`config.mk`:
```
export PLATFORM = asap7
export DESIGN_NAME = survival_timer
export DESIGN_NICKNAME = d
export VERILOG_FILES = /design/src/rtl/game_pkg.sv /design/src/rtl/sec_tick_gen.sv /design/src/rtl/survival_timer.sv
export SDC_FILE = /design/constraint.sdc
export NUM_CORES = 1
export LEC_CHECK = 0
export BUFFER_PORTS_ARGS = -buffer_cell BUFx3_ASAP7_75t_R
export CORE_MARGIN = 1.2
export CORE_UTILIZATION = 40
export CORNER = TC
export DETAILED_ROUTE_END_ITERATION = 8
export PLACE_DENSITY = 0.6
export SYNTH_ARGS = -nofsm -noshare
export SYNTH_HDL_FRONTEND = slang
export SYNTH_SLANG_ARGS = --single-unit
```
`constraint.sdc`:
```
# times in ps, capacitances in fF
create_clock -name clk -period 269 [get_ports clk]
set_clock_uncertainty 15 [all_clocks]
set_input_delay 0 -clock clk [delete_from_list [all_inputs] [get_ports clk]]
set_output_delay 0 -clock clk [all_outputs]
set_load 5 [all_outputs]
```
`src/rtl/game_pkg.sv`:
```
// Shared game definitions: FSM state encoding and score width, also used by the recorder.
package game_pkg;

   typedef enum logic [1:0] {
      IDLE  = 2'd0,
      RUN   = 2'd1,
      PAUSE = 2'd2,
      OVER  = 2'd3
   } state_t;

   localparam int unsigned SEC_W       = 10;
   localparam int unsigned MAX_SEC_DEF = 999;

   function automatic logic sec_at_max(input logic [SEC_W-1:0] s, input int unsigned max_sec);
      return s >= SEC_W'(max_sec);
   endfunction

endpackage

```
`src/rtl/sec_tick_gen.sv`:
```
// Prescaler dividing clk down to one wrap pulse per counted second while enabled.
module sec_tick_gen #(
   parameter int unsigned TICKS_PER_SEC = 25_000_000
) (
   input  logic clk,
   input  logic rst,
   input  logic en,
   input  logic clr,
   output logic wrap
);

   localparam int unsigned CNT_W = (TICKS_PER_SEC > 1) ? $clog2(TICKS_PER_SEC) : 1;
   localparam logic [CNT_W-1:0] LAST = CNT_W'(TICKS_PER_SEC - 1);

   logic [CNT_W-1:0] cnt_q, cnt_d;

   assign wrap = en && (cnt_q == LAST);

   always_comb begin
      cnt_d = cnt_q;
      if (clr || wrap) begin
         cnt_d = '0;
      end else if (en) begin
         cnt_d = cnt_q + CNT_W'(1);
      end
   end

   always_ff @(posedge clk) begin
      if (rst) begin
         cnt_q <= '0;
      end else begin
         cnt_q <= cnt_d;
      end
   end

endmodule

```
`src/rtl/survival_timer.sv`:
```
// Game FSM and saturating seconds counter feeding the score display and end-of-game recorder.
module survival_timer
   import game_pkg::*;
#(
   parameter int unsigned TICKS_PER_SEC = 25_000_000,
   parameter int unsigned MAX_SEC       = MAX_SEC_DEF
) (
   input  logic             clk,
   input  logic             rst,
   input  logic             start,
   input  logic             pause,
   input  logic             collide,
   output logic [SEC_W-1:0] sec,
   output logic             lose,
   output logic             game_over,
   output logic             running,
   output logic             tick
);

   state_t           state_q, state_d;
   logic [SEC_W-1:0] sec_q, sec_d;
   logic             lose_q, lose_d;
   logic             game_over_q, game_over_d;
   logic             running_q, running_d;
   logic             tick_q, tick_d;

   logic             cnt_en;
   logic             cnt_clr;
   logic             wrap;

   // Collide and pause both stall the prescaler so a coincident wrap never scores.
   assign cnt_en  = (state_q == RUN) && !pause && !collide;
   assign cnt_clr = ((state_q == IDLE) || (state_q == OVER)) && start;

   sec_tick_gen #(
      .TICKS_PER_SEC (TICKS_PER_SEC)
   ) u_sec_tick_gen (
      .clk  (clk),
      .rst  (rst),
      .en   (cnt_en),
      .clr  (cnt_clr),
      .wrap (wrap)
   );

   always_comb begin
      state_d = state_q;
      sec_d   = sec_q;
      lose_d  = 1'b0;
      tick_d  = 1'b0;
      unique case (state_q)
         IDLE, OVER: begin
            if (start) begin
               state_d = RUN;
               sec_d   = '0;
            end
         end
         RUN: begin
            if (collide) begin
               state_d = OVER;
               lose_d  = 1'b1;
            end else if (pause) begin
               state_d = PAUSE;
            end else if (wrap && !sec_at_max(sec_q, MAX_SEC)) begin
               sec_d  = sec_q + SEC_W'(1);
               tick_d = 1'b1;
            end
         end
         PAUSE: begin
            if (!pause) begin
               state_d = RUN;
            end
         end
         default: begin
            state_d = IDLE;
         end
      endcase
      running_d   = (state_d == RUN);
      game_over_d = (state_d == OVER);
   end

   always_ff @(posedge clk) begin
      if (rst) begin
         state_q     <= IDLE;
         sec_q       <= '0;
         lose_q      <= 1'b0;
         game_over_q <= 1'b0;
         running_q   <= 1'b0;
         tick_q      <= 1'b0;
      end else begin
         state_q     <= state_d;
         sec_q       <= sec_d;
         lose_q      <= lose_d;
         game_over_q <= game_over_d;
         running_q   <= running_d;
         tick_q      <= tick_d;
      end
   end

   assign sec       = sec_q;
   assign lose      = lose_q;
   assign game_over = game_over_q;
   assign running   = running_q;
   assign tick      = tick_q;

endmodule
```
`asap7_excerpts/config.mk`:
```
# Some lines of asap7/config.mk
# A value set with ?= is a default, which the design's own settings replace.
export DONT_USE_CELLS          = *x1p*_ASAP7* *xp*_ASAP7*
export DONT_USE_CELLS          += SDF* ICG*
export IO_PLACER_H             ?= M4
export IO_PLACER_V             ?= M5
export PLACE_DENSITY ?= 0.60
export MIN_ROUTING_LAYER       ?= M2
export MIN_CLK_ROUTING_LAYER   ?= M4
export MAX_ROUTING_LAYER       ?= M7
```
`asap7_excerpts/tech.lef`:
```
# Some lines of asap7/lef/asap7_tech_1x_201209.lef
LAYER M2
  TYPE ROUTING ;
  DIRECTION HORIZONTAL ;
  WIDTH 0.018 ;
  PITCH 0.045 0.036 ;
END M2
LAYER M3
  TYPE ROUTING ;
  DIRECTION VERTICAL ;
  PITCH 0.036 ;
  WIDTH 0.018 ;
END M3
LAYER M4
  TYPE ROUTING ;
  DIRECTION HORIZONTAL ;
  PITCH 0.048 ;
  WIDTH 0.024 ;
END M4
LAYER M5
  TYPE ROUTING ;
  DIRECTION VERTICAL ;
  PITCH 0.048 ;
  WIDTH 0.024 ;
END M5
LAYER M6
  TYPE ROUTING ;
  DIRECTION HORIZONTAL ;
  PITCH 0.064 ;
  WIDTH 0.032 ;
END M6
LAYER M7
  TYPE ROUTING ;
  DIRECTION VERTICAL ;
  PITCH 0.064 ;
  WIDTH 0.032 ;
  TYPE ROUTING ;
  DIRECTION VERTICAL ;
END M7
# Some lines of asap7/lef/asap7sc7p5t_28_R_1x_220121a.lef
SITE asap7sc7p5t
  CLASS CORE ;
  SIZE 0.054 BY 0.270 ;
END asap7sc7p5t
```
`asap7_excerpts/setRC.tcl`:
```
# Some lines of asap7/setRC.tcl
# kohm/um and fF/um, for estimates until the routed wires are extracted.
set_layer_rc -layer M2 -resistance 4.62311E-02 -capacitance 1.84542E-01
set_layer_rc -layer M3 -resistance 3.63251E-02 -capacitance 1.53955E-01
set_layer_rc -layer M4 -resistance 2.03083E-02 -capacitance 1.89434E-01
set_layer_rc -layer M5 -resistance 1.93005E-02 -capacitance 1.71593E-01
set_layer_rc -layer M6 -resistance 1.18619E-02 -capacitance 1.76146E-01
set_layer_rc -layer M7 -resistance 1.25311E-02 -capacitance 1.47030E-01
set_wire_rc -signal -resistance 3.23151E-02 -capacitance 1.73323E-01
set_wire_rc -clock -resistance 5.13971E-02 -capacitance 1.44549E-01
```
`asap7_excerpts/cells.lib`:
```
/* Parts of the Liberty data used for synthesis and timing (excerpt, values as in the source). It
   holds, for a selection of cell families, the type with the most instances after synthesis (run
   1). It also covers part of the worst setup path after layout (run 1). Delay tables are given for
   some arcs of that path, cut to the rows and columns near its slews and loads. Of an arc's
   conditions, only those that set its delay on the path are kept. All files have the units and
   conditions of the first. Everything else is left out. */
/* asap7/lib/NLDM/asap7sc7p5t_INVBUF_RVT_TT_nldm_220122.lib.gz */
library (asap7sc7p5t_INVBUF_RVT_TT_nldm_211120) {
  delay_model : table_lookup;
  capacitive_load_unit (1,ff);
  leakage_power_unit : "1pW";
  time_unit : "1ps";
  voltage_unit : "1V";
  nom_temperature : 25;
  nom_voltage : 0.7;
  operating_conditions (PVT_0P7V_25C) {
    process : 1;
    temperature : 25;
    voltage : 0.7;
  }
  lu_table_template (delay_template_7x7_x1) {
    variable_1 : input_net_transition;
    variable_2 : total_output_net_capacitance;
  }
  cell (BUFx6f_ASAP7_75t_R) {
    area : 0.1458;
    pin (Y) {
      direction : output;
      function : "A";
      max_capacitance : 184.32;
      timing () {
        related_pin : "A";
        timing_sense : positive_unate;
        timing_type : combinational;
        cell_fall (delay_template_7x7_x1) {
          index_1 ("40, 80");
          index_2 ("2.88, 5.76");
          values ( \
            "27.2737, 29.6023", \
            "35.5785, 38.1133" \
          );
        }
      }
    }
    pin (A) {
      direction : input;
      capacitance : 1.20287;
    }
  }
  cell (INVx1_ASAP7_75t_R) {
    area : 0.04374;
    leakage_power () {
      value : 51.1588;
    }
    pin (Y) {
      direction : output;
      function : "!A";
      max_capacitance : 46.08;
    }
    pin (A) {
      direction : input;
      capacitance : 0.619928;
    }
  }
}
/* asap7/lib/NLDM/asap7sc7p5t_SEQ_RVT_TT_nldm_220123.lib */
library (asap7sc7p5t_SEQ_RVT_TT_nldm_220123) {
  cell (DFFHQNx1_ASAP7_75t_R) {
    area : 0.2916;
    leakage_power () {
      value : 229.737;
    }
    pin (QN) {
      direction : output;
      function : "IQN";
      max_capacitance : 46.08;
    }
    pin (CLK) {
      direction : input;
      capacitance : 0.474736;
    }
    pin (D) {
      direction : input;
      capacitance : 0.558822;
    }
    ff (IQN,IQNN) {
      clocked_on : "CLK";
      next_state : "!D";
    }
  }
}
/* asap7/lib/NLDM/asap7sc7p5t_SIMPLE_RVT_TT_nldm_211120.lib.gz */
library (asap7sc7p5t_SIMPLE_RVT_TT_nldm_211120) {
  lu_table_template (delay_template_7x7_x1) {
    variable_1 : input_net_transition;
    variable_2 : total_output_net_capacitance;
  }
  cell (AND2x4_ASAP7_75t_R) {
    area : 0.1458;
    pin (Y) {
      direction : output;
      function : "(A * B)";
      max_capacitance : 184.32;
      timing () {
        related_pin : "B";
        timing_sense : positive_unate;
        timing_type : combinational;
        cell_rise (delay_template_7x7_x1) {
          index_1 ("5, 10, 20");
          index_2 ("2.88, 5.76");
          values ( \
            "18.6756, 22.2682", \
            "20.1789, 23.7591", \
            "23.3771, 26.9482" \
          );
        }
      }
    }
    pin (A) {
      direction : input;
      capacitance : 1.02282;
    }
    pin (B) {
      direction : input;
      capacitance : 0.986417;
    }
  }
  cell (NOR2x1_ASAP7_75t_R) {
    area : 0.08748;
    leakage_power () {
      value : 82.0628;
    }
    pin (Y) {
      direction : output;
      function : "(!A * !B)";
      max_capacitance : 46.08;
    }
    pin (A) {
      direction : input;
      capacitance : 1.00136;
    }
    pin (B) {
      direction : input;
      capacitance : 1.01718;
    }
  }
  cell (OR3x1_ASAP7_75t_R) {
    area : 0.08748;
    leakage_power () {
      value : 98.7865;
    }
    pin (Y) {
      direction : output;
      function : "(A) + (B) + (C)";
      max_capacitance : 46.08;
    }
    pin (A) {
      direction : input;
      capacitance : 0.591509;
    }
    pin (B) {
      direction : input;
      capacitance : 0.553062;
    }
    pin (C) {
      direction : input;
      capacitance : 0.553348;
    }
  }
  cell (OR4x1_ASAP7_75t_R) {
    area : 0.10206;
    pin (Y) {
      direction : output;
      function : "(A) + (B) + (C) + (D)";
      max_capacitance : 46.08;
      timing () {
        related_pin : "B";
        timing_sense : positive_unate;
        timing_type : combinational;
        cell_fall (delay_template_7x7_x1) {
          index_1 ("10, 20, 40");
          index_2 ("2.88, 5.76, 11.52");
          values ( \
            "46.0291, 57.0658, 76.7878", \
            "48.1986, 59.2439, 78.9521", \
            "52.866, 63.899, 83.5631" \
          );
        }
      }
    }
    pin (A) {
      direction : input;
      capacitance : 0.596175;
    }
    pin (B) {
      direction : input;
      capacitance : 0.551855;
    }
    pin (C) {
      direction : input;
      capacitance : 0.547777;
    }
    pin (D) {
      direction : input;
      capacitance : 0.567232;
    }
  }
  cell (XOR2x2_ASAP7_75t_R) {
    area : 0.16038;
    pin (Y) {
      direction : output;
      function : "(A * !B) + (!A * B)";
      max_capacitance : 92.16;
      timing () {
        related_pin : "B";
        timing_sense : negative_unate;
        timing_type : combinational;
        when : "A";
        cell_rise (delay_template_7x7_x1) {
          index_1 ("20, 40");
          index_2 ("1.44, 2.88, 5.76");
          values ( \
            "37.7394, 41.5295, 48.0387", \
            "43.6157, 47.4716, 53.9766" \
          );
        }
      }
    }
    pin (A) {
      direction : input;
      capacitance : 0.920837;
    }
    pin (B) {
      direction : input;
      capacitance : 0.972031;
    }
  }
}
```
-- Use of the excerpt's cells after synthesis (run 1)
- instances and area (cell type ; count ; area of all instances (sq um)):
    DFFHQNx1 ; 41 ; 11.956
    INVx1 ; 34 ; 1.487
    OR3x1 ; 22 ; 1.925
    NOR2x1 ; 17 ; 1.487
    OR4x1 ; 13 ; 1.327
    AND2x4 ; 9 ; 1.312
    XOR2x2 ; 6 ; 0.962
    BUFx6f ; 3 ; 0.437
    types not in the excerpt (24) ; 128 ; 13.676
    all cells ; 273 ; 34.569

-- Cell delays on the worst setup path of the routed design (run 1)
With extracted wires. A load is pins plus wire; the timer also models wire resistance, so a delay can differ from the table's value at that load.
- path type: register to register
- clock arrival at the launching flip-flop: 54.1 ps
- arcs (cell type ; pins ; edges ; wire delay to the input (ps) ; slew at the input (ps) ; fanout ; load capacitance (fF) ; arc delay (ps)):
    DFFHQNx1 ; CLK -> QN ; rise -> fall ; 0.0 ; 37.3 ; 2 ; 1.30 ; 59.5
    OR3x1 ; C -> Y ; fall -> fall ; 0.1 ; 23.7 ; 1 ; 0.71 ; 31.8
    OR4x1 ; B -> Y ; fall -> fall ; 0.1 ; 11.9 ; 5 ; 4.31 ; 51.5
    BUFx6f ; A -> Y ; fall -> fall ; 0.8 ; 40.5 ; 7 ; 4.64 ; 28.6
    OR4x1 ; B -> Y ; fall -> fall ; 0.3 ; 11.5 ; 4 ; 3.44 ; 48.3
    XOR2x2 ; B -> Y ; fall -> rise ; 0.5 ; 33.6 ; 1 ; 1.05 ; 40.7
    AND2x4 ; B -> Y ; rise -> rise ; 0.1 ; 11.2 ; 1 ; 0.61 ; 17.7
- arrival time: 334.1 ps
- data required time: 296.5 ps
- setup slack: -37.6 ps

==> results of run 1 <==
## area by class of cell
type	instances	area share [%]
Multi-Input combinational cell	188	43.7
Sequential cell	41	24.8
Timing Repair Buffer	119	23.1
Tap cell	66	4.00
Inverter	34	3.15
Clock buffer	6	1.18
## state kept, by name (all words and copies together) (netlist names)
| register | flops |
|---|---|
| u_sec_tick_gen.cnt_q | 25 |
| sec | 10 |
| state_q | 2 |
| game_over | 1 |
| lose | 1 |
| running | 1 |
| tick | 1 |
## cells in the mapped netlist (7+ instances only)
master,n,share of area (%)
AO21x1,8,2.0
AND3x1,7,1.8
DFFHQNx1,41,35
OR2x2,12,3.0
NAND2x1,9,2.3
NOR2x1,17,4.3
OR5x1,14,4.7
AND3x2,11,3.2
OR4x1,13,3.8
INVx1,34,4.3
OAI21x1,9,3.0
AND4x1,8,2.4
OR3x1,22,5.6
AND2x2,10,2.5
AND2x4,9,3.8
## worst paths after layout
check,slack (ps),startpoint,endpoint
setup / recovery,-38,u_sec_tick_gen.cnt_q[4],u_sec_tick_gen.cnt_q[11]
hold / removal,4,pause,state_q[1]
setup reg to reg,-38,u_sec_tick_gen.cnt_q[4],u_sec_tick_gen.cnt_q[11]
hold reg to reg,49,sec[9],sec[9]
## timing repair
item,in CTS,in global routing
resized for setup,15,7
hold endpoints to repair,19,0
gates cloned,3,0
hold buffers,13,0
pin swaps,32,6
setup buffers,12,6
setup endpoints to repair,34,34
## critical path, delay by kind of cell (launching register included)
family                    cells  cell delay [ps]
and+or+nand+nor               4              149
xor gates and xnor gates      1               41
buffers and inverters         1               29
DFF                           1               59
## cell families after synthesis
kind of cell | count (synthesis) | synth area share, %
AO/OA/AOI/OAI | 38 | 12.9
XOR/XNOR | 10 | 4.64
buffers and inverters | 45 | 7.89
AND/OR/NAND/NOR | 139 | 39.9
flip-flops | 41 | 34.6
## cell usage in the layout, fill, tap and decap left out, types with 8 or more instances in the layout
cell / synthesis / layout
BUFx2: 5 / 18
BUFx6f: 3 / 12
OR4x1: 13 / 12
DFFHQNx1: 41 / 41
OR3x1: 22 / 22
AND3x2: 11 / 11
INVx1: 34 / 32
BUFx3: 2 / 92
OR2x2: 12 / 12
AND4x1: 8 / 8
NOR2x1: 17 / 15
OAI21x1: 9 / 9
NAND2x1: 9 / 9
OR5x1: 14 / 14
AND2x2: 10 / 10
AO21x1: 8 / 8
AND2x4: 9 / 10
## power by group through the flow
stage / Combinational, mW / Sequential [mW] / Clock [mW]
3_3_place_gp: 0.0373 / 0.191 / 0
4_1_cts: 0.0455 / 0.182 / 0.0928
5_1_grt: 0.0498 / 0.182 / 0.0971
6_report: 0.0478 / 0.182 / 0.0924
2_1_floorplan: 0.0264 / 0.191 / 0
3_5_place_dp: 0.0375 / 0.191 / 0
## per-layer routing
metal,routed length [um],GRT usage [%],part of all wire (%),vias to the layer above
M1,-,-,-,1198
M4,57,1.55,7.5,23
M5,25,2.14,3.3,0
M3,361,13.3,48,130
M6,0,0,0,0
M2,313,16.2,41,1579
M7,0,0,0,-
==> metrics.txt, run 1 <==
number of antenna-violating nets in the routed design 0; vias in the first global route approximately 2,700; final hold viol count 0; Routed WL per cell between 1.5 and 2 um; Syn Nets between 200 and 300; Peak Freq around 3.3 GHz; Worst VDD drop 2.47 mV; RSZ-0062 raised after global routing yes; Yosys cell types 32; htree depth 2; Starting DRT DRC Count between 70 and 80; Initial Utilization 42.0%; sequential power share around 56%; largest net degree at the start of global routing 12; CP Cell Sequence OR3x1 > OR4x1 > BUFx6f > OR4x1 > XOR2x2 > AND2x4; post-route cell area 48.1 sq um; die area around 140 sq um; Yosys reg bits ~40; final setup fails 33; FF+latch area around 12 sq um; PwrDens ~6700 mW/mm^2; Data required, critical path 297 ps; combinational share of power 14.8%; Tot GR Track Use approximately 7%; outcome finished, violations left; global placer's final weighted congestion about 0.57; Post-Place Worst Slack -35.2 ps; Critical Path End Type flop; arrival time worst endpoint roughly 330 ps; internal power approximately 240 uW; Hold WS roughly 3.5 ps; Largest stage delay, worst path between 50 and 60 ps; Post-Place Cell Area ~43 sq um; Post-Synthesis Cells ~270; final std cells w/o fill 454; drt pass-1 iters 4; Final period util 114%; die width 11.7 um; CTS Root Cell BUFx2; max-slew headroom at the worst pin around 77%; CTS tree done; Diodes inserted 0; gr ovfl total 0; area of the multi-input gates between 20 and 25 sq um; Worst-Skew Late Latency 54 ps; die height 11.7 um; crit path launch type flop; DR DRC count 0; cts bufs inserted 5; clock-pin slew on the worst setup and hold paths 37 ps; drt total wl about 760 um; total power approximately 320 uW; Clock Power Share approximately 29%; placed cell count approximately 410; Max Slew Vio Count 0; share of layout cells above drive strength 1 about half; top_reg_cell synth DFFHQNx1; Fin Setup TNS -816 ps; std cell rows 33; nets approximately 390; Slowest cell on crit path DFFHQNx1; asr flop ratio synth 0%; max-cap violations 0; maximum clock path buffer count 2; Vias/cell about 6.5; area of the mapped netlist roughly 35 sq um; Crit Path Class flop to flop; core area roughly 82 sq um; dpl hpwl ~550 um; CP max FO 7; Area growth, synth to finish 39.2%; Seq/Total Area, Yosys about a third; I/O pin cnt 19; fin worst setup slack -37.6 ps; Worst Reg-to-Reg Cells 6; Slew @ Worst Pin between 70 and 80 ps; fill cell count 438; synth warn 1; IO Port Bufs 18; Sw Share between 20% and 30%; Period minus WS final 307 ps; first-pass GRT wire length 1240 um; Core Util, Final 58.5%; failing checks setup timing; Worst Hold Class primary input to flop; WHS Path Cells 6; leakage power between 50 and 60 nW; vias 2,930; CTS Sinks 41; switching power of the nets 82.2 uW; Syn Area/Cell roughly 0.13 sq um; crit-path most repeated cell OR4x1
(Power assumes the default switching activity.)
==> inputs of run 2 (changes only) <==
Settings changed: GPL_TIMING_DRIVEN set to 0.
==> metrics.txt, run 2 (synthesis results as in run 1) <==
final hold viol count 0 (unchanged); maximum clock path buffer count 2 (unchanged); FF+latch area 12.0 sq um (+0.61%); cts bufs inserted 5 (unchanged); Peak Freq 3.28 GHz (+0.57%); max-cap violations 0 (unchanged); Reg with most FFs u_sec_tick_gen.cnt_q; Critical Path End Type flop; Largest stage delay, worst path 61 ps (about the same); PwrDens 7640 mW/mm^2 (+14%); Slowest cell on crit path DFFHQNx1; placed cell count 356 (-14%); RSZ-0062 raised after global routing yes; drt pass-1 iters 3 (-1); final setup fails 33 (unchanged); DR DRC count 0 (unchanged); Diodes inserted 0 (unchanged); leakage power 50.8 nW (-8.8%); Starting DRT DRC Count 60 (-20%); CP Cell Sequence OR4x1 > BUFx6f > OR4x1 > OR5x1 > XOR2x2 > AND2x4; vias 2,770 (-5.5%); Post-Place Cell Area 38.2 sq um (-12%); share of layout cells above drive strength 1 50.6% (-0.99 points); Initial Utilization 42.0% (unchanged); clock-pin slew on the worst setup and hold paths 40 ps (+3 ps); failing checks setup timing; most frequent cells in the layout BUFx3 (59), DFFHQNx1 (36), INVx1 (31); std cell rows 33 (unchanged); nets 364 (-7.6%); final std cells w/o fill 426 (-6.2%); CTS Root Cell BUFx2; Data required, critical path 303 ps (+6 ps); I/O pin cnt 19 (unchanged); Area growth, synth to finish 33.0%; first-pass GRT wire length 1200 um (-3.4%); gr ovfl total 0 (unchanged); commonest non-fill, non-tap cell in the layout BUFx3; Hold WS 3.65 ps (+0.111 ps); crit-path most repeated cell OR4x1; Period minus WS final 305 ps (-1.74 ps); Core Util, Final 55.9% (-2.6 points); max reg flops 25 (unchanged); Tot GR Track Use 6.71% (-0.12 points); Worst-Skew Late Latency 55 ps (about the same); Vias/cell 6.50 (+0.75%); CTS tree done; Crit Path Class flop to flop; htree depth 2 (unchanged); IO Port Bufs 17 (-1); core area 82.3 sq um (unchanged); die width 11.7 um (unchanged); die area 137 sq um (unchanged); crit path launch type flop; Worst VDD drop 2.41 mV (-2.5%); largest net degree at the start of global routing 13 (+1); vias in the first global route 2,599 (-4.0%); CP max FO 8 (+1); global placer's final weighted congestion 0.553 (-2.9%); internal reg-to-reg setup slack -36 ps (+2 ps); drt total wl 713 um (-5.8%); die height 11.7 um (unchanged); Routed WL per cell 1.67 um (+0.38%); Max Slew Vio Count 0 (unchanged); dpl hpwl 475 um (-13%); max-slew headroom at the worst pin 77.3% (+0.17 points); number of antenna-violating nets in the routed design 0 (unchanged); post-route cell area 46.0 sq um (-4.5%); fill cell count 435 (-0.68%); Worst Hold Class primary input to flop; fin worst setup slack -35.8 ps (+1.74 ps); outcome finished, violations left; arrival time worst endpoint 339 ps (+5 ps); Slew @ Worst Pin 72.7 ps (-0.543 ps); total power 351 uW (+8.9%); area of the multi-input gates 21.0 sq um (-0.14%); Final period util 113% (-0.65 points); CTS Sinks 41 (unchanged)
run 2: final timing paths:
kind | cells past startpoint | start | endpoint
min reg2reg | 1 | sec[9] | sec[9]
min | 6 | pause | state_q[1]
max reg2reg | 6 | u_sec_tick_gen.cnt_q[14] | u_sec_tick_gen.cnt_q[21]
max | 6 | u_sec_tick_gen.cnt_q[14] | u_sec_tick_gen.cnt_q[21]
run 2: layout make-up:
type                    count  area share, %
inverters                  34           3.33
flip-flops and latches     41           26.2
repair buffers             81           15.7
clock buffers               8           2.06
plain buffers               9           2.89
multi-input cells         187           45.7
well taps                  66           4.19
run 2: per-stage QoR:
stage | TNS (ps) | worst slack, ps
2_1_floorplan | -764 | -38.4
3_3_place_gp | -1431 | -55.7
3_5_place_dp | -1423 | -56.1
4_1_cts | -846 | -38.1
5_1_grt | -955 | -41.6
6_report | -744 | -35.8
run 2: worst max-delay path, delay by kind of cell (launching register included):
kind / cells / cell delay [ps]
xor gates and xnor gates: 1 / 38
buffers and inverters: 1 / 23
DFF: 1 / 61
and+or+nand+nor: 4 / 160
run 2: what timing repair did:
action | 4_1_cts | 5_1_grt
cloned | 3 | 0
pin swaps | 25 | 22
setup endpoints to repair | 33 | 33
hold buffers | 15 | 0
hold endpoints to repair | 19 | 0
gates resized for setup | 24 | 5
setup buffers | 43 | 3
run 2: layer usage:
layer  vias up  routed length [um]  part of all wire (%)  global-route usage, %
M7           -                   0                     0                      0
M6           0                   0                     0                      0
M5           0                  18                   2.5                   1.78
M4          19                  44                   6.2                   1.61
M3         106                 351                    49                   13.5
M2        1506                 299                    42                   15.6
M1        1139                   -                     -                      -
run 2: power by group:
group | switching (mW) | internal, mW
registers | 0.00101 | 0.181
clock network | 0.0600 | 0.0630
logic | 0.0235 | 0.0225
==> inputs of run 3 (changes only) <==
Settings changed: PLACE_DENSITY 0.6 to 0.71.
==> metrics.txt, run 3 (synthesis results as in run 1) <==
IO Port Bufs 17 (unchanged); Area growth, synth to finish 27.2%; CTS Root Cell BUFx2; max-cap violations 0 (unchanged); die area 137 sq um (unchanged); GR Layer Usage M2 14.5% (-1.1 points); max reg flops 25 (unchanged); CTS tree done; commonest non-fill, non-tap cell in the layout BUFx3; CP max FO 6 (-2); failing checks setup timing; outcome finished, violations left; Routed WL per cell 1.72 um (+3.0%); largest net degree at the start of global routing 13 (unchanged); die width 11.7 um (unchanged); Starting DRT DRC Count 90 (+50%); Worst-Skew Late Latency 55 ps (about the same); Hold WS 2.71 ps (-0.945 ps); I/O pin cnt 19 (unchanged); Largest stage delay, worst path 73 ps (+12 ps); number of antenna-violating nets in the routed design 0 (unchanged); arrival time worst endpoint 341 ps (+2 ps); Critical Path End Type flop; PwrDens 7210 mW/mm^2 (-5.7%); cts bufs inserted 5 (unchanged); fin worst setup slack -38.9 ps (-3.05 ps); Crit Path Class flop to flop; die height 11.7 um (unchanged); share of layout cells above drive strength 1 47.0% (-3.6 points); leakage power 46.7 nW (-8.1%); Max Slew Vio Count 0 (unchanged); Diodes inserted 0 (unchanged); nets 351 (-3.6%); Peak Freq 3.25 GHz (-0.99%); Tot GR Track Use 6.48% (-0.24 points); most frequent cells in the layout BUFx3 (49), DFFHQNx1 (37), INVx1 (31); gr ovfl total 0 (unchanged); first-pass GRT wire length 1190 um (-1.1%); Vias/cell 6.53 (+0.39%); Fin Setup TNS -1010 ps (-266 ps); vias 2,696 (-2.7%); M4 usage 1.61% (unchanged); RSZ-0062 raised after global routing yes; Core Util, Final 53.5% (-2.4 points); CTS Sinks 41 (unchanged); clock-pin slew on the worst setup and hold paths 40 ps (about the same); Period minus WS final 308 ps (+3.05 ps); GRT busiest layer M2; WP buf/inv 0 (-1); family with the most delay on the worst path simple AND/OR/NAND/NOR gates; GR Util M3 14.2% (+0.67 points); global placer's final weighted congestion 0.500 (-9.5%); fill cell count 433 (-0.46%); Worst Hold Class primary input to flop; Slew @ Worst Pin 66.0 ps (-6.61 ps); final std cells w/o fill 413 (-3.1%); final setup fails 33 (unchanged); vias in the first global route 2,591 (-0.31%); Initial Utilization 42.0% (unchanged); Post-Place Worst Slack -54.5 ps (+1.57 ps); Data required, critical path 302 ps (about the same); Reg with most FFs u_sec_tick_gen.cnt_q; core area 82.3 sq um (unchanged); drt pass-1 iters 4 (+1); dpl hpwl 463 um (-2.7%); Final period util 114% (+1.1 points); final hold viol count 0 (unchanged); htree depth 2 (unchanged); drt total wl 712 um (-0.14%); DR DRC count 0 (unchanged); crit path launch type flop; Worst VDD drop 2.00 mV (-17%); Slowest cell on crit path DFFHQNx1; maximum clock path buffer count 2 (unchanged); std cell rows 33 (unchanged); placed cell count 356 (unchanged); CP Cell Sequence OR3x1 > OR4x1 > OR5x1 > XOR2x2 > AND2x4; internal reg-to-reg setup slack -39 ps (-3 ps); max-slew headroom at the worst pin 79.4% (+2.1 points)
[run 3: cell types whose count changed in the layout (fill, tap and decap cells not counted), sizes merged]
cell / previous run / this run
INV: 34 / 35
BUF: 98 / 84
[run 3: per-layer routing]
layer  routed length, um  share of wire, %  vias to the layer above
M1                     -                 -                     1113
M2                   286                40                     1436
M3                   364                51                      132
M4                    54               7.6                       13
M5                     6              0.84                        2
M6                     0                 0                        0
M7                     0                 0                        -
[run 3: layout make-up]
type,count,area [sq um],area share [%]
Buffer,10,1.40,3.18
Tap cell,66,1.92,4.38
Multi-Input combinational cell,187,20.7,47.0
Clock inverter,1,0.0729,0.166
Sequential cell,41,12.0,27.3
Timing Repair Buffer,67,5.82,13.2
Inverter,34,1.53,3.48
Clock buffer,7,0.554,1.26
[run 3: what timing repair did]
| item | in CTS | in global routing |
|---|---|---|
| hold buffers | 14 | 0 |
| endpoints found under the hold margin | 18 | 0 |
| setup endpoints to repair | 33 | 34 |
| gates cloned | 3 | 0 |
| resized for setup | 17 | 4 |
| pin swaps | 22 | 17 |
| setup buffers | 33 | 1 |
[run 3: through the flow]
step | instance area [sq um] | power, mW
floorplan | 34.8 | 0.217
global placement | 38.2 | 0.223
detailed placement | 38.2 | 0.223
CTS | 43.8 | 0.317
global route | 44.0 | 0.325
finish | 44.0 | 0.317
[run 3: worst register-to-register path: cells and delay by family, from the launching register on]
family	cells	stage delay, ps
flip-flops	1	73
AND/OR/NAND/NOR	4	176
XOR/XNOR	1	37
[run 3: final timing paths]
kind                      startpoint                        to  cells past startpoint
max          u_sec_tick_gen.cnt_q[9]  u_sec_tick_gen.cnt_q[21]                      5
min reg2reg                   sec[9]                    sec[9]                      1
max reg2reg  u_sec_tick_gen.cnt_q[9]  u_sec_tick_gen.cnt_q[21]                      5
min                            pause                state_q[1]                      6
[run 3: power by group]
part / switching [mW] / internal, mW / leakage [nW]
registers: 0.000841 / 0.181 / 9.21
logic: 0.0230 / 0.0206 / 36.9
clock network: 0.0604 / 0.0309 / 0.622
